`config.mk`:
```
export PLATFORM = ihp-sg13g2
export DESIGN_NAME = pcint0_ctrl
export DESIGN_NICKNAME = d
export VERILOG_FILES = /design/src/rtl/pcint0_ctrl_pkg.sv /design/src/rtl/pcint_sync.sv /design/src/rtl/pcint0_ctrl.sv
export SDC_FILE = /design/constraint.sdc
export NUM_CORES = 1
export LEC_CHECK = 0
export BUFFER_PORTS_ARGS = -buffer_cell sg13g2_buf_2
export CAP_MARGIN = 20
export CORE_ASPECT_RATIO = 1.1
export CORE_UTILIZATION = 48
export DETAILED_ROUTE_END_ITERATION = 8
export GPL_ROUTABILITY_DRIVEN = 0
export PLACE_DENSITY = 0.8
export REMOVE_ABC_BUFFERS = 1
export SLEW_MARGIN = 30
export SYNTH_ARGS = -nofsm -noshare
export SYNTH_HDL_FRONTEND = slang
export SYNTH_SLANG_ARGS = --single-unit
```
`constraint.sdc`:
```
create_clock -name cp2 -period 1.5 [get_ports cp2]
set_input_delay 0.45 -clock cp2 [delete_from_list [all_inputs] [get_ports cp2]]
set_output_delay 0.45 -clock cp2 [all_outputs]
set_load 0.01 [all_outputs]
```
`src/rtl/pcint0_ctrl_pkg.sv`:
```
// Shared GPIO definitions: register addresses and the pin-change warm-up state type.
package pcint0_ctrl_pkg;

    localparam logic [5:0] GPIO_PCIFR_ADDR  = 6'h1B;
    localparam logic [7:0] GPIO_PCICR_ADDR  = 8'h68;
    localparam logic [7:0] GPIO_PCMSK0_ADDR = 8'h6B;

    typedef enum logic {
        ST_WARM = 1'b0,
        ST_RUN  = 1'b1
    } warm_state_t;

    function automatic logic [7:0] bit0_reg(input logic b);
        return {7'b0, b};
    endfunction

endpackage

```
`src/rtl/pcint_sync.sv`:
```
// Pin synchronizer chain plus previous-level register; reports per-pin level changes.
module pcint_sync #(
    parameter int WIDTH       = 8,
    parameter int SYNC_STAGES = 2
) (
    input  logic             clk,
    input  logic             rst,
    input  logic [WIDTH-1:0] din,
    output logic [WIDTH-1:0] change
);

    logic [WIDTH-1:0] sync_q [SYNC_STAGES];
    logic [WIDTH-1:0] sync_d [SYNC_STAGES];
    logic [WIDTH-1:0] pin_prev_q;
    logic [WIDTH-1:0] pin_prev_d;

    always_comb begin
        sync_d[0] = din;
        for (int i = 1; i < SYNC_STAGES; i++) begin
            sync_d[i] = sync_q[i-1];
        end
        pin_prev_d = sync_q[SYNC_STAGES-1];
    end

    always_ff @(posedge clk or posedge rst) begin
        if (rst) begin
            for (int i = 0; i < SYNC_STAGES; i++) begin
                sync_q[i] <= '0;
            end
            pin_prev_q <= '0;
        end else begin
            for (int i = 0; i < SYNC_STAGES; i++) begin
                sync_q[i] <= sync_d[i];
            end
            pin_prev_q <= pin_prev_d;
        end
    end

    assign change = sync_q[SYNC_STAGES-1] ^ pin_prev_q;

endmodule

```
`src/rtl/pcint0_ctrl.sv`:
```
// Port B pin-change interrupt 0: mask, enable and flag registers with bus access and irq.
module pcint0_ctrl
    import pcint0_ctrl_pkg::*;
#(
    parameter logic [5:0] PCIFR_ADDR  = GPIO_PCIFR_ADDR,
    parameter logic [7:0] PCICR_ADDR  = GPIO_PCICR_ADDR,
    parameter logic [7:0] PCMSK_ADDR  = GPIO_PCMSK0_ADDR,
    parameter int         SYNC_STAGES = 2
) (
    input  logic       cp2,
    input  logic       ireset,
    input  logic [5:0] IO_Addr,
    input  logic       iore,
    input  logic       iowe,
    input  logic [7:0] ramadr,
    input  logic       ramre,
    input  logic       ramwe,
    input  logic [7:0] dbus_in,
    output logic [7:0] dbus_out,
    output logic       out_en,
    output logic       ram_out_en,
    input  logic [7:0] DIB,
    output logic [7:0] PCINT,
    output logic       PCIE0,
    output logic       irq,
    input  logic       irq_ack
);

    localparam logic [1:0] WARM_LAST = 2'(SYNC_STAGES);

    logic [7:0]  change;
    logic [7:0]  mask_q, mask_d;
    logic        pcie_q, pcie_d;
    logic        pcif_q, pcif_d;
    logic [1:0]  cnt_q, cnt_d;
    warm_state_t state_q, state_d;

    logic pcifr_wr, pcicr_wr, pcmsk_wr;
    logic pcicr_rd, pcmsk_rd;
    logic pcif_set, pcif_clr;

    pcint_sync #(
        .WIDTH      (8),
        .SYNC_STAGES(SYNC_STAGES)
    ) u_sync (
        .clk   (cp2),
        .rst   (ireset),
        .din   (DIB),
        .change(change)
    );

    assign pcifr_wr = iowe  & (IO_Addr == PCIFR_ADDR);
    assign pcicr_wr = ramwe & (ramadr == PCICR_ADDR);
    assign pcmsk_wr = ramwe & (ramadr == PCMSK_ADDR);
    assign pcicr_rd = ramre & (ramadr == PCICR_ADDR);
    assign pcmsk_rd = ramre & (ramadr == PCMSK_ADDR);

    // Warm-up lets pin_prev catch up with the pins before any change can be flagged.
    always_comb begin
        state_d = state_q;
        cnt_d   = cnt_q;
        case (state_q)
            ST_WARM: begin
                if (cnt_q == WARM_LAST) begin
                    state_d = ST_RUN;
                end else begin
                    cnt_d = cnt_q + 2'd1;
                end
            end
            ST_RUN: begin
                state_d = ST_RUN;
            end
        endcase
    end

    always_comb begin
        mask_d   = pcmsk_wr ? dbus_in : mask_q;
        pcie_d   = pcicr_wr ? dbus_in[0] : pcie_q;
        pcif_set = (state_q == ST_RUN) & (|(change & mask_q));
        pcif_clr = (pcifr_wr & dbus_in[0]) | irq_ack;
        // A new change beats a simultaneous clear so no edge is lost.
        pcif_d   = pcif_set | (pcif_q & ~pcif_clr);
    end

    always_ff @(posedge cp2 or posedge ireset) begin
        if (ireset) begin
            mask_q  <= 8'h00;
            pcie_q  <= 1'b0;
            pcif_q  <= 1'b0;
            cnt_q   <= 2'd0;
            state_q <= ST_WARM;
        end else begin
            mask_q  <= mask_d;
            pcie_q  <= pcie_d;
            pcif_q  <= pcif_d;
            cnt_q   <= cnt_d;
            state_q <= state_d;
        end
    end

    assign out_en     = iore & (IO_Addr == PCIFR_ADDR);
    assign ram_out_en = pcicr_rd | pcmsk_rd;

    always_comb begin
        dbus_out = 8'h00;
        if (out_en) begin
            dbus_out = bit0_reg(pcif_q);
        end else if (pcicr_rd) begin
            dbus_out = bit0_reg(pcie_q);
        end else if (pcmsk_rd) begin
            dbus_out = mask_q;
        end
    end

    assign PCINT = mask_q;
    assign PCIE0 = pcie_q;
    assign irq   = pcif_q & pcie_q;

endmodule

```
==> out/qor.txt, run 1 <==
Status: finished with violations
Failing checks: setup timing
Clock transition at path regs: 0.04 ns
R2R cell count: 4
# Taps: 0
I/O Buffers: 56
CTS Hold Bufs: 0
Clk sinks: 37
Grt ovf: 0
Clock Skew: 0.00383 ns
Max-fanout violation count: 0
CTS tree: built
Final #Nets: 231
Final WS setup: -0.174 ns
Final ANT Viol Nets: 0
Inserted Clock Buffers: 9
Metal4 wire length: 112 um
Internal power: 0.00166 W
CP Cell Sequence: buf_8 > nand4_1 > nor4_2 > buf_2 > nor3_2 > buf_2 > and2_1 > buf_2
Wire per inst: 26.4 um
FMAX: 597 MHz
Critical Path Fanout Max: 4
Area delta synth->final: 41.0%
Clock network power share: 0.221
Initial Util: 0.514
Post-synthesis cell count: 98
Min-Delay Path Class: reg2reg
Clock insertion delay at the later pin of the skew report: 0.21 ns
Net switching power: 0.000267 W
Sw frac: 0.139
Post-DP HPWL: 3.84 mm
Top post-synthesis cells by area: dfrbpq_1 (72%), mux2_1 (7.2%), xor2_1 (4.6%)
Crit Path Class: in2out
Slowest stage cell, crit path: nand4_1
Worst hold margin: 0.192 ns
Metal2 wire length: 2.75 mm
Tcrit/Tclk final: 1.12
Critical Path Stages: 8
DRT Pass-1 Iters: 4
Final min period: 1.67 ns
Crit end category: output pin
Clk root buf: buf_4
Antenna violations before repair: 0
Top delay family on crit path: simple AND/OR/NAND/NOR gates
Leading area contributor after synthesis: dfrbpq_1
Static Leak: 118 nW
Mapped Avg Cell Area: 25.9 um2
Cell Area, Synth: 2530 um2
RSZ-0062 raised after global routing: true
Pwr/cell area: 540 nW/um2
Antenna cell count: 0
Max-slew violation count: 0
Initial DRC Count: 87
Core Area: 4930 um2
Sequential power share: 0.714
Crit path launch type: input port
WHS Path Cells: 0
Worst slew margin: 0.912
Vias: 1,074
Die Y-Extent: 111 um
Die area: 11,600 um2
Worst EP arrival: 1.22 ns
Layout cell share with drive strength beyond 1: 0.415
Total routed wirelength: 5.14 mm
# DRC: 0
Dpl cells: 169
Core Rows: 19
Final Hold Viols: 0
GRT Overall Usage: 0.0659
CP peak stage delay: 0.16 ns
Seq/Total Area, Yosys: 0.715
Combinational share of power: 0.065
# IOs: 57
Worst-margin pin slew: 0.220 ns
Total of max-cap violations: 0
YS warnings: 1
Cell variety after synth: 23
Fin cells: 195
Vias in the first global route: 1,153
Synth top area share: 0.715
Yosys reg bits: 37
Max Buffers Root-to-Sink: 2
First-pass GRT wire length: 7.94 mm
WP buf/inv: 4
Peak VDD IR: 5.42 mV
Setup TNS: -1.48 ns
H-tree levels: 3
Largest net degree at the start of global routing: 9
Worst Path Required: 1.05 ns
Die width: 104 um
Final Power: 0.00193 W
DR WL Metal3: 2.28 mm
Vias per std cell: 5.51
Most frequent CP cell: buf_2
Final Setup Violations: 11
flip-flops by register name, indices dropped and copies added, names as in the netlist:
register and flops:
PCIE0 1, state_q 1, cnt_q 2, u_sync.pin_prev_q 8, u_sync.sync_d 8, PCINT 8
pcif_q 1, u_sync.pin_prev_d 8
layout by cell type, fill, tap and decap left out, types with 3 or more instances in the layout:
cell       n
buf_2     57
dfrbpq_1  37
buf_1     21
mux2_1    10
buf_4     10
inv_1      8
and2_1     8
xor2_1     8
nand4_1    4
a22oi_1    4
buf_8      4
a21o_1     3
final timing paths:
| check | from | to | slack (ns) |
|---|---|---|---|
| setup / recovery | IO_Addr[4] | dbus_out[2] | -0.17 |
| hold / removal | u_sync.sync_d[4]$_DFF_PP0_ | u_sync.pin_prev_d[4]$_DFF_PP0_ | 0.19 |
| setup reg to reg | u_sync.pin_prev_d[4]$_DFF_PP0_ | pcif_q$_DFF_PP0_ | 0.68 |
| hold reg to reg | u_sync.sync_d[4]$_DFF_PP0_ | u_sync.pin_prev_d[4]$_DFF_PP0_ | 0.19 |
| max in group asynchronous | ireset | u_sync.pin_prev_d[6]$_DFF_PP0_ | 0.64 |
| min in group asynchronous | ireset | u_sync.pin_prev_d[5]$_DFF_PP0_ | 0.52 |
synth_stat cells:
master,number
dfrbpq_1,37
nor3_2,1
nand2b_1,1
nor2b_1,1
mux2_1,10
and2_1,8
xor2_1,8
nand2_1,2
a22oi_1,4
nor2_1,2
nor4_2,1
inv_1,5
a21o_1,3
a21oi_1,1
o21ai_1,1
xnor2_1,1
nor4_1,1
nand4_1,4
or2_1,1
nor3_1,2
nand3_1,1
nor2b_2,1
nor2_2,2
through the flow:
| stage | util | cell area (um2) | setup WS (ns) |
|---|---|---|---|
| 2_1_floorplan | - | 2530 | 0.0139 |
| 4_1_cts | 0.716 | 3530 | -0.137 |
| 3_3_place_gp | 0.642 | 3160 | -0.107 |
| 5_1_grt | 0.725 | 3570 | -0.250 |
| 3_5_place_dp | 0.642 | 3160 | -0.183 |
| 6_report | 0.725 | 3570 | -0.174 |
power groups by stage:
stage                     clock network (W)  logic [W]  registers, W
after global routing               0.000475   0.000135       0.00138
after global placement                    0  0.0000976       0.00139
final                              0.000426   0.000125       0.00138
after CTS                          0.000441   0.000117       0.00138
after floorplan                           0  0.0000421       0.00139
after detailed placement                  0   0.000102       0.00139
routing by layer:
layer / up-vias / track usage / share of wire
Metal5: - / 0 / 0
Metal4: 0 / 0.00251 / 0.022
Metal3: 18 / 0.0951 / 0.44
Metal2: 493 / 0.177 / 0.54
Metal1: 563 / - / -
worst register-to-register path: stages, from the launching register on:
cell	delay, ns
dfrbpq_1	0.19
xor2_1	0.11
a22oi_1	0.11
nand4_1	0.16
a21o_1	0.14
cell families after synthesis:
kind of cell	count (synthesis)	share of synthesized area
AO/OA/AOI/OAI	9	0.0393
XOR/XNOR	9	0.0515
buffers and inverters	5	0.0107
multiplexers	10	0.0716
AND/OR/NAND/NOR	28	0.112
flip-flops	37	0.715
cell type report:
class / instances / area (um2)
Sequential cell: 37 / 1810
Multi-Input combinational cell: 56 / 719
Clock inverter: 3 / 16.3
Clock buffer: 9 / 131
Fill cell: 189 / 1360
Inverter: 5 / 27.2
Timing Repair Buffer: 85 / 869
timing repair:
action | 4_1_cts | 5_1_grt
endpoints found under the hold margin | 0 | 0
setup buffers | 15 | 1
gates resized for setup | 7 | 5
setup endpoints to repair | 10 | 11
pin swaps | 2 | 6
(Power assumes the default switching activity.)
==> inputs of run 2 (changes only) <==
--- a/config.mk
+++ b/config.mk
@@ -7,5 +7,4 @@
 export LEC_CHECK = 0
 export BUFFER_PORTS_ARGS = -buffer_cell sg13g2_buf_2
-export CAP_MARGIN = 20
 export CORE_ASPECT_RATIO = 1.1
 export CORE_UTILIZATION = 48
==> constraint.sdc (replaced) <==
create_clock -name cp2 -period 1.5 [get_ports cp2]
set_input_delay 0.45 -clock cp2 [delete_from_list [all_inputs] [get_ports cp2]]
set_output_delay 0.45 -clock cp2 [all_outputs]
set_load 0.1 [all_outputs]
==> run 2 against run 1 <==
  * The flow still finishes with violations (setup timing)
  * Core utilization grew 5.9 points
  * Combinational power grew 26%
  * Routed wire length grew 0.80%
  * Clock power grew 2%
  * Non-clock buffer count shrank 7
  * Setup slack lost 0.019 ns
  * Sequential power is essentially flat
  * Hold slack is essentially flat
  * Critical path type unchanged
==> out/qor.txt, run 2 (synthesized netlist as in run 1, its figures left out) <==
Reg2Reg Setup Slack: 0.66 ns (-0.02 ns)
Worst EP arrival: 1.24 ns (+0.02 ns)
Metal2 wire length: 2.84 mm (+3.1%)
Crit end category: output pin
RR Endpoint: pcif_q$_DFF_PP0_
FMAX: 591 MHz (-1.1%)
Layout cell share with drive strength beyond 1: 0.447 (+0.0314)
Antenna violations before repair: 0 (unchanged)
Worst hold margin: 0.191 ns (-0.000481 ns)
R2R cell count: 4 (unchanged)
WHS Path Cells: 0 (unchanged)
# DRC: 0 (unchanged)
First-pass GRT wire length: 7.71 mm (-2.9%)
DR WL Metal3: 2.26 mm (-0.48%)
Clk root buf: buf_4
Post-DP HPWL: 4.06 mm (+5.8%)
Die width: 104 um (unchanged)
Vias in the first global route: 1,044 (-9.5%)
Final ANT Viol Nets: 0 (unchanged)
Pwr/cell area: 510 nW/um2 (-5.4%)
Area delta synth->final: 52.4%
Dpl cells: 173 (+2.4%)
Vias: 1,016 (-5.4%)
# IOs: 57 (unchanged)
Worst-margin pin slew: 0.221 ns (+0.000428 ns)
Most frequent CP cell: buf_16
Metal4 wire length: 80 um (-29%)
RSZ-0062 raised after global routing: true
# Taps: 0 (unchanged)
Reg2reg start: u_sync.pin_prev_d[6]$_DFF_PP0_
I/O Buffers: 56 (unchanged)
Most common cell after layout, fill and taps aside: buf_2
Crit path launch type: input port
Failing checks: setup timing
Grt ovf: 0 (unchanged)
Vias per std cell: 5.40 (-1.9%)
Worst hold start: u_sync.sync_d[1]$_DFF_PP0_
Worst slew margin: 0.912 (about the same)
Most frequent cells in the layout: buf_2 (45), dfrbpq_1 (37), buf_1 (17), buf_16 (12), buf_4 (10)
Clock Skew: 0.00451 ns (+0.000681 ns)
DRT Pass-1 Iters: 4 (unchanged)
Fin cells: 188 (-3.6%)
Clock transition at path regs: 0.04 ns (about the same)
Wire per inst: 27.6 um (+4.6%)
Clk sinks: 37 (unchanged)
Final Hold Viols: 0 (unchanged)
Core Area: 4930 um2 (unchanged)
Crit Path Class: in2out
Final Setup Violations: 10 (-1)
Post-layout util: 0.784 (+0.0585)
Max-slew violation count: 0 (unchanged)
CP Cell Sequence: buf_16 > nor2b_2 > nand4_1 > nor3_2 > buf_8 > and2_2 > buf_16
Clock insertion delay at the later pin of the skew report: 0.22 ns (about the same)
Final #Nets: 224 (-3.0%)
Worst Setup SP: ramadr[3]
Status: finished with violations
Initial Util: 0.514 (unchanged)
CTS Hold Bufs: 0 (unchanged)
Core Rows: 19 (unchanged)
Min-Delay Path Class: reg2reg
WHS Endpoint: u_sync.pin_prev_d[1]$_DFF_PP0_
Total of max-cap violations: 0 (unchanged)
Antenna cell count: 0 (unchanged)
Final Power: 0.00197 W (+2.2%)
Die Y-Extent: 111 um (unchanged)
CP peak stage delay: 0.19 ns (+0.03 ns)
Worst Path Required: 1.05 ns (about the same)
Total routed wirelength: 5.18 mm (+0.80%)
H-tree levels: 3 (unchanged)
Max Buffers Root-to-Sink: 2 (unchanged)
CTS tree: built
Tcrit/Tclk final: 1.13 (+0.0127)
Final WS setup: -0.193 ns (-0.0190 ns)
Initial DRC Count: 76 (-13%)
Largest net degree at the start of global routing: 9 (unchanged)
Die area: 11,600 um2 (unchanged)
Max-fanout violation count: 0 (unchanged)
Final min period: 1.69 ns (+0.0190 ns)
Critical Path Fanout Max: 7 (+3)
GRT Overall Usage: 0.0641 (-0.00181)
Slowest stage cell, crit path: nand4_1
Inserted Clock Buffers: 9 (unchanged)
Peak VDD IR: 4.14 mV (-24%)
Placement Setup Slack: -0.234 ns (-0.0510 ns)
Static Leak: 112 nW (-4.5%)
run 2: worst max path at each step:
stage | end | slack [ns]
after floorplan | dbus_out[1] | -0.87
after global placement | dbus_out[4] | -0.19
after detailed placement | dbus_out[1] | -0.23
after CTS | dbus_out[7] | -0.23
after global routing | dbus_out[0] | -0.25
final | dbus_out[5] | -0.19
run 2: critical path, delay by kind of cell:
| kind | cells | cell delay (ns) |
|---|---|---|
| simple gates | 4 | 0.54 |
| buf+inv | 3 | 0.25 |
run 2: cell type report:
class,count,area (um2)
fillers,168,1070
clock inverters,3,16.3
flip-flops and latches,37,1810
inverters,5,27.2
repair buffers,78,1160
multi-input cells,56,715
clock buffers,9,131
run 2: power breakdown:
group | switching (W) | internal, W
Combinational | 0.0000876 | 0.0000701
Sequential | 0.0000182 | 0.00136
Clock | 0.000211 | 0.000225
run 2: layer usage:
| layer | global-route usage | part of all wire |
|---|---|---|
| Metal5 | 0 | 0 |
| Metal4 | 0 | 0.015 |
| Metal3 | 0.0936 | 0.44 |
| Metal2 | 0.173 | 0.55 |
run 2: stage by stage:
step / area, um2 / TNS, ns
after global placement: 3550 / -1.65
after CTS: 3770 / -2.06
after global routing: 3860 / -2.12
final: 3860 / -1.72
after floorplan: 2530 / -7.71
after detailed placement: 3550 / -2.07
run 2: repair_timing:
| item | CTS | global route |
|---|---|---|
| pin swaps | 11 | 1 |
| gates resized for setup | 12 | 5 |
| setup buffers | 0 | 3 |
| endpoints found under the setup margin | 10 | 10 |
==> inputs of run 3 (changes only) <==
Settings changed: MAX_ROUTING_LAYER set to Metal4.
==> run 3 against run 2 <==
  * The run still ends with setup timing unresolved
  * Combinational power hardly changed
  * Clock power about the same
  * Sequential cell count did not move
  * Final area stayed put
  * Critical path depth unchanged
  * Setup slack lost 0.0011 ns
  * Count of clock-buffer cells in the layout unchanged
  * Die area stayed put
  * Routed wire length down 0.25%
  * Critical path type unchanged
  * Critical endpoint unchanged
  * Largest cell class unchanged
==> out/qor.txt, run 3 (synthesized netlist as in run 1, its figures left out) <==
H-tree levels: 3 (unchanged)
Placement Setup Slack: -0.234 ns (unchanged)
Most common cell after layout, fill and taps aside: buf_2
Peak VDD IR: 4.15 mV (+0.26%)
Worst EP arrival: 1.24 ns (about the same)
Final Power: 0.00197 W (about the same)
# IOs: 57 (unchanged)
Worst hold start: u_sync.sync_d[1]$_DFF_PP0_
DR WL Metal3: 2.27 mm (+0.44%)
Top Layer Used: Metal4
Crit path launch type: input port
CTS tree: built
I/O Buffers: 56 (unchanged)
Antenna violations before repair: 0 (unchanged)
CTS Hold Bufs: 0 (unchanged)
Max Buffers Root-to-Sink: 2 (unchanged)
Clk sinks: 37 (unchanged)
Die area: 11,600 um2 (unchanged)
Grt ovf: 0 (unchanged)
FMAX: 590 MHz (about the same)
Metal4 wire length: 42 um (-48%)
# Taps: 0 (unchanged)
Clk root buf: buf_4
Initial Util: 0.514 (unchanged)
Clock insertion delay at the later pin of the skew report: 0.22 ns (about the same)
Vias in the first global route: 1,051 (+0.67%)
Die Y-Extent: 111 um (unchanged)
Design area: 3860 um2 (unchanged)
Pwr/cell area: 510 nW/um2 (about the same)
WHS Path Cells: 0 (unchanged)
Final ANT Viol Nets: 0 (unchanged)
Crit end category: output pin
WHS Endpoint: u_sync.pin_prev_d[1]$_DFF_PP0_
Min-Delay Path Class: reg2reg
Combinational share of power: 0.080 (about the same)
Most frequent CP cell: buf_16
CP peak stage delay: 0.19 ns (about the same)
Vias: 1,011 (-0.49%)
GRT Overall Usage: 0.0892 (+0.0250)
Most frequent cells in the layout: buf_2 (45), dfrbpq_1 (37), buf_1 (17), buf_16 (12), buf_4 (10)
Total routed wirelength: 5.17 mm (-0.25%)
Largest net degree at the start of global routing: 9 (unchanged)
Post-layout util: 0.784 (unchanged)
Tcrit/Tclk final: 1.13 (about the same)
Metal2 wire length: 2.85 mm (+0.49%)
Static Leak: 112 nW (unchanged)
Reg2reg start: u_sync.pin_prev_d[6]$_DFF_PP0_
Vias per std cell: 5.38 (-0.49%)
Top delay family on crit path: simple AND/OR/NAND/NOR gates
R2R cell count: 4 (unchanged)
Initial DRC Count: 45 (-41%)
WP buf/inv: 3 (unchanged)
Total of max-cap violations: 0 (unchanged)
Layout cell share with drive strength beyond 1: 0.447 (unchanged)
Worst-margin pin slew: 0.221 ns (+0.000157 ns)
Post-DP HPWL: 4.06 mm (unchanged)
RR Endpoint: pcif_q$_DFF_PP0_
Final Hold Viols: 0 (unchanged)
Crit Path Class: in2out
Worst slew margin: 0.912 (about the same)
# DRC: 0 (unchanged)
Reg2Reg Setup Slack: 0.67 ns (about the same)
Max-fanout violation count: 0 (unchanged)
Slowest stage cell, crit path: nand4_1
Sw frac: 0.160 (-0.000531)
Max-slew violation count: 0 (unchanged)
Sequential power share: 0.699 (about the same)
Filler Cell Count: 168 (unchanged)
Clock Skew: 0.00472 ns (+0.000208 ns)
Final #Nets: 224 (unchanged)
DRT Pass-1 Iters: 4 (unchanged)
First-pass GRT wire length: 7.73 mm (+0.18%)
Inserted Clock Buffers: 9 (unchanged)
Final min period: 1.69 ns (+0.00111 ns)
Worst Path Required: 1.05 ns (about the same)
Final WS setup: -0.194 ns (-0.00111 ns)
CP Cell Sequence: buf_16 > nor2b_2 > nand4_1 > nor3_2 > buf_8 > and2_2 > buf_16
Status: finished with violations
Wire per inst: 27.5 um (-0.25%)
Antenna cell count: 0 (unchanged)
Core Rows: 19 (unchanged)
Clock transition at path regs: 0.04 ns (about the same)
Clock network power share: 0.221 (about the same)
Net switching power: 0.000315 W (-0.39%)
Die width: 104 um (unchanged)
Internal power: 0.00166 W (unchanged)
Failing checks: setup timing
Area delta synth->final: 52.4% (unchanged)
RSZ-0062 raised after global routing: true
Critical Path Fanout Max: 7 (unchanged)
Final Setup Violations: 10 (unchanged)
Placed cell areas: 3550 um2 (unchanged)
Core Area: 4930 um2 (unchanged)
## run 3: cell counts in the layout (fill, tap and decap cells not counted)
No cell type changed its count.
## run 3: repair_timing
action,CTS,global route
setup buffers,0,3
gates resized for setup,12,5
pin swaps,11,1
endpoints found under the setup margin,10,10
## run 3: stage by stage
step / setup TNS, ns / hold slack, ns / cells
after floorplan: -7.71 / 0.184 / 98
after global placement: -1.65 / 0.184 / 173
after detailed placement: -2.07 / 0.184 / 173
after CTS: -2.06 / 0.195 / 185
after global routing: -2.12 / 0.197 / 188
final: -1.73 / 0.192 / 188
## run 3: cell type report
cell class	count	area (um2)	share of cell area
Sequential cell	37	1810	0.469
Multi-Input combinational cell	56	715	0.185
Timing Repair Buffer	78	1160	0.301
Clock inverter	3	16.3	0.00423
Inverter	5	27.2	0.00705
Clock buffer	9	131	0.0338
## run 3: metal layers
layer | up-vias | GRT usage
Metal1 | 548 | -
Metal2 | 453 | 0.172
Metal3 | 10 | 0.0939
Metal4 | 0 | 0
Metal5 | - | -
## run 3: worst max path at each step
stage                from           to  slack [ns]  cells after the start
3_3_place_gp    ramadr[3]  dbus_out[4]       -0.19                      6
3_5_place_dp   IO_Addr[0]  dbus_out[1]       -0.23                      6
5_1_grt         ramadr[3]  dbus_out[0]       -0.25                      7
6_report        ramadr[3]  dbus_out[5]       -0.19                      7
2_1_floorplan  IO_Addr[0]  dbus_out[1]       -0.87                      4
4_1_cts        IO_Addr[4]  dbus_out[7]       -0.23                      6
## run 3: power by group through the flow
stage	combinational, W	clock (W)	sequential (W)
after floorplan	0.0000459	0	0.00142
after global placement	0.000140	0	0.00139
after detailed placement	0.000146	0	0.00139
after CTS	0.000153	0.000445	0.00138
after global routing	0.000167	0.000487	0.00138
final	0.000158	0.000436	0.00138
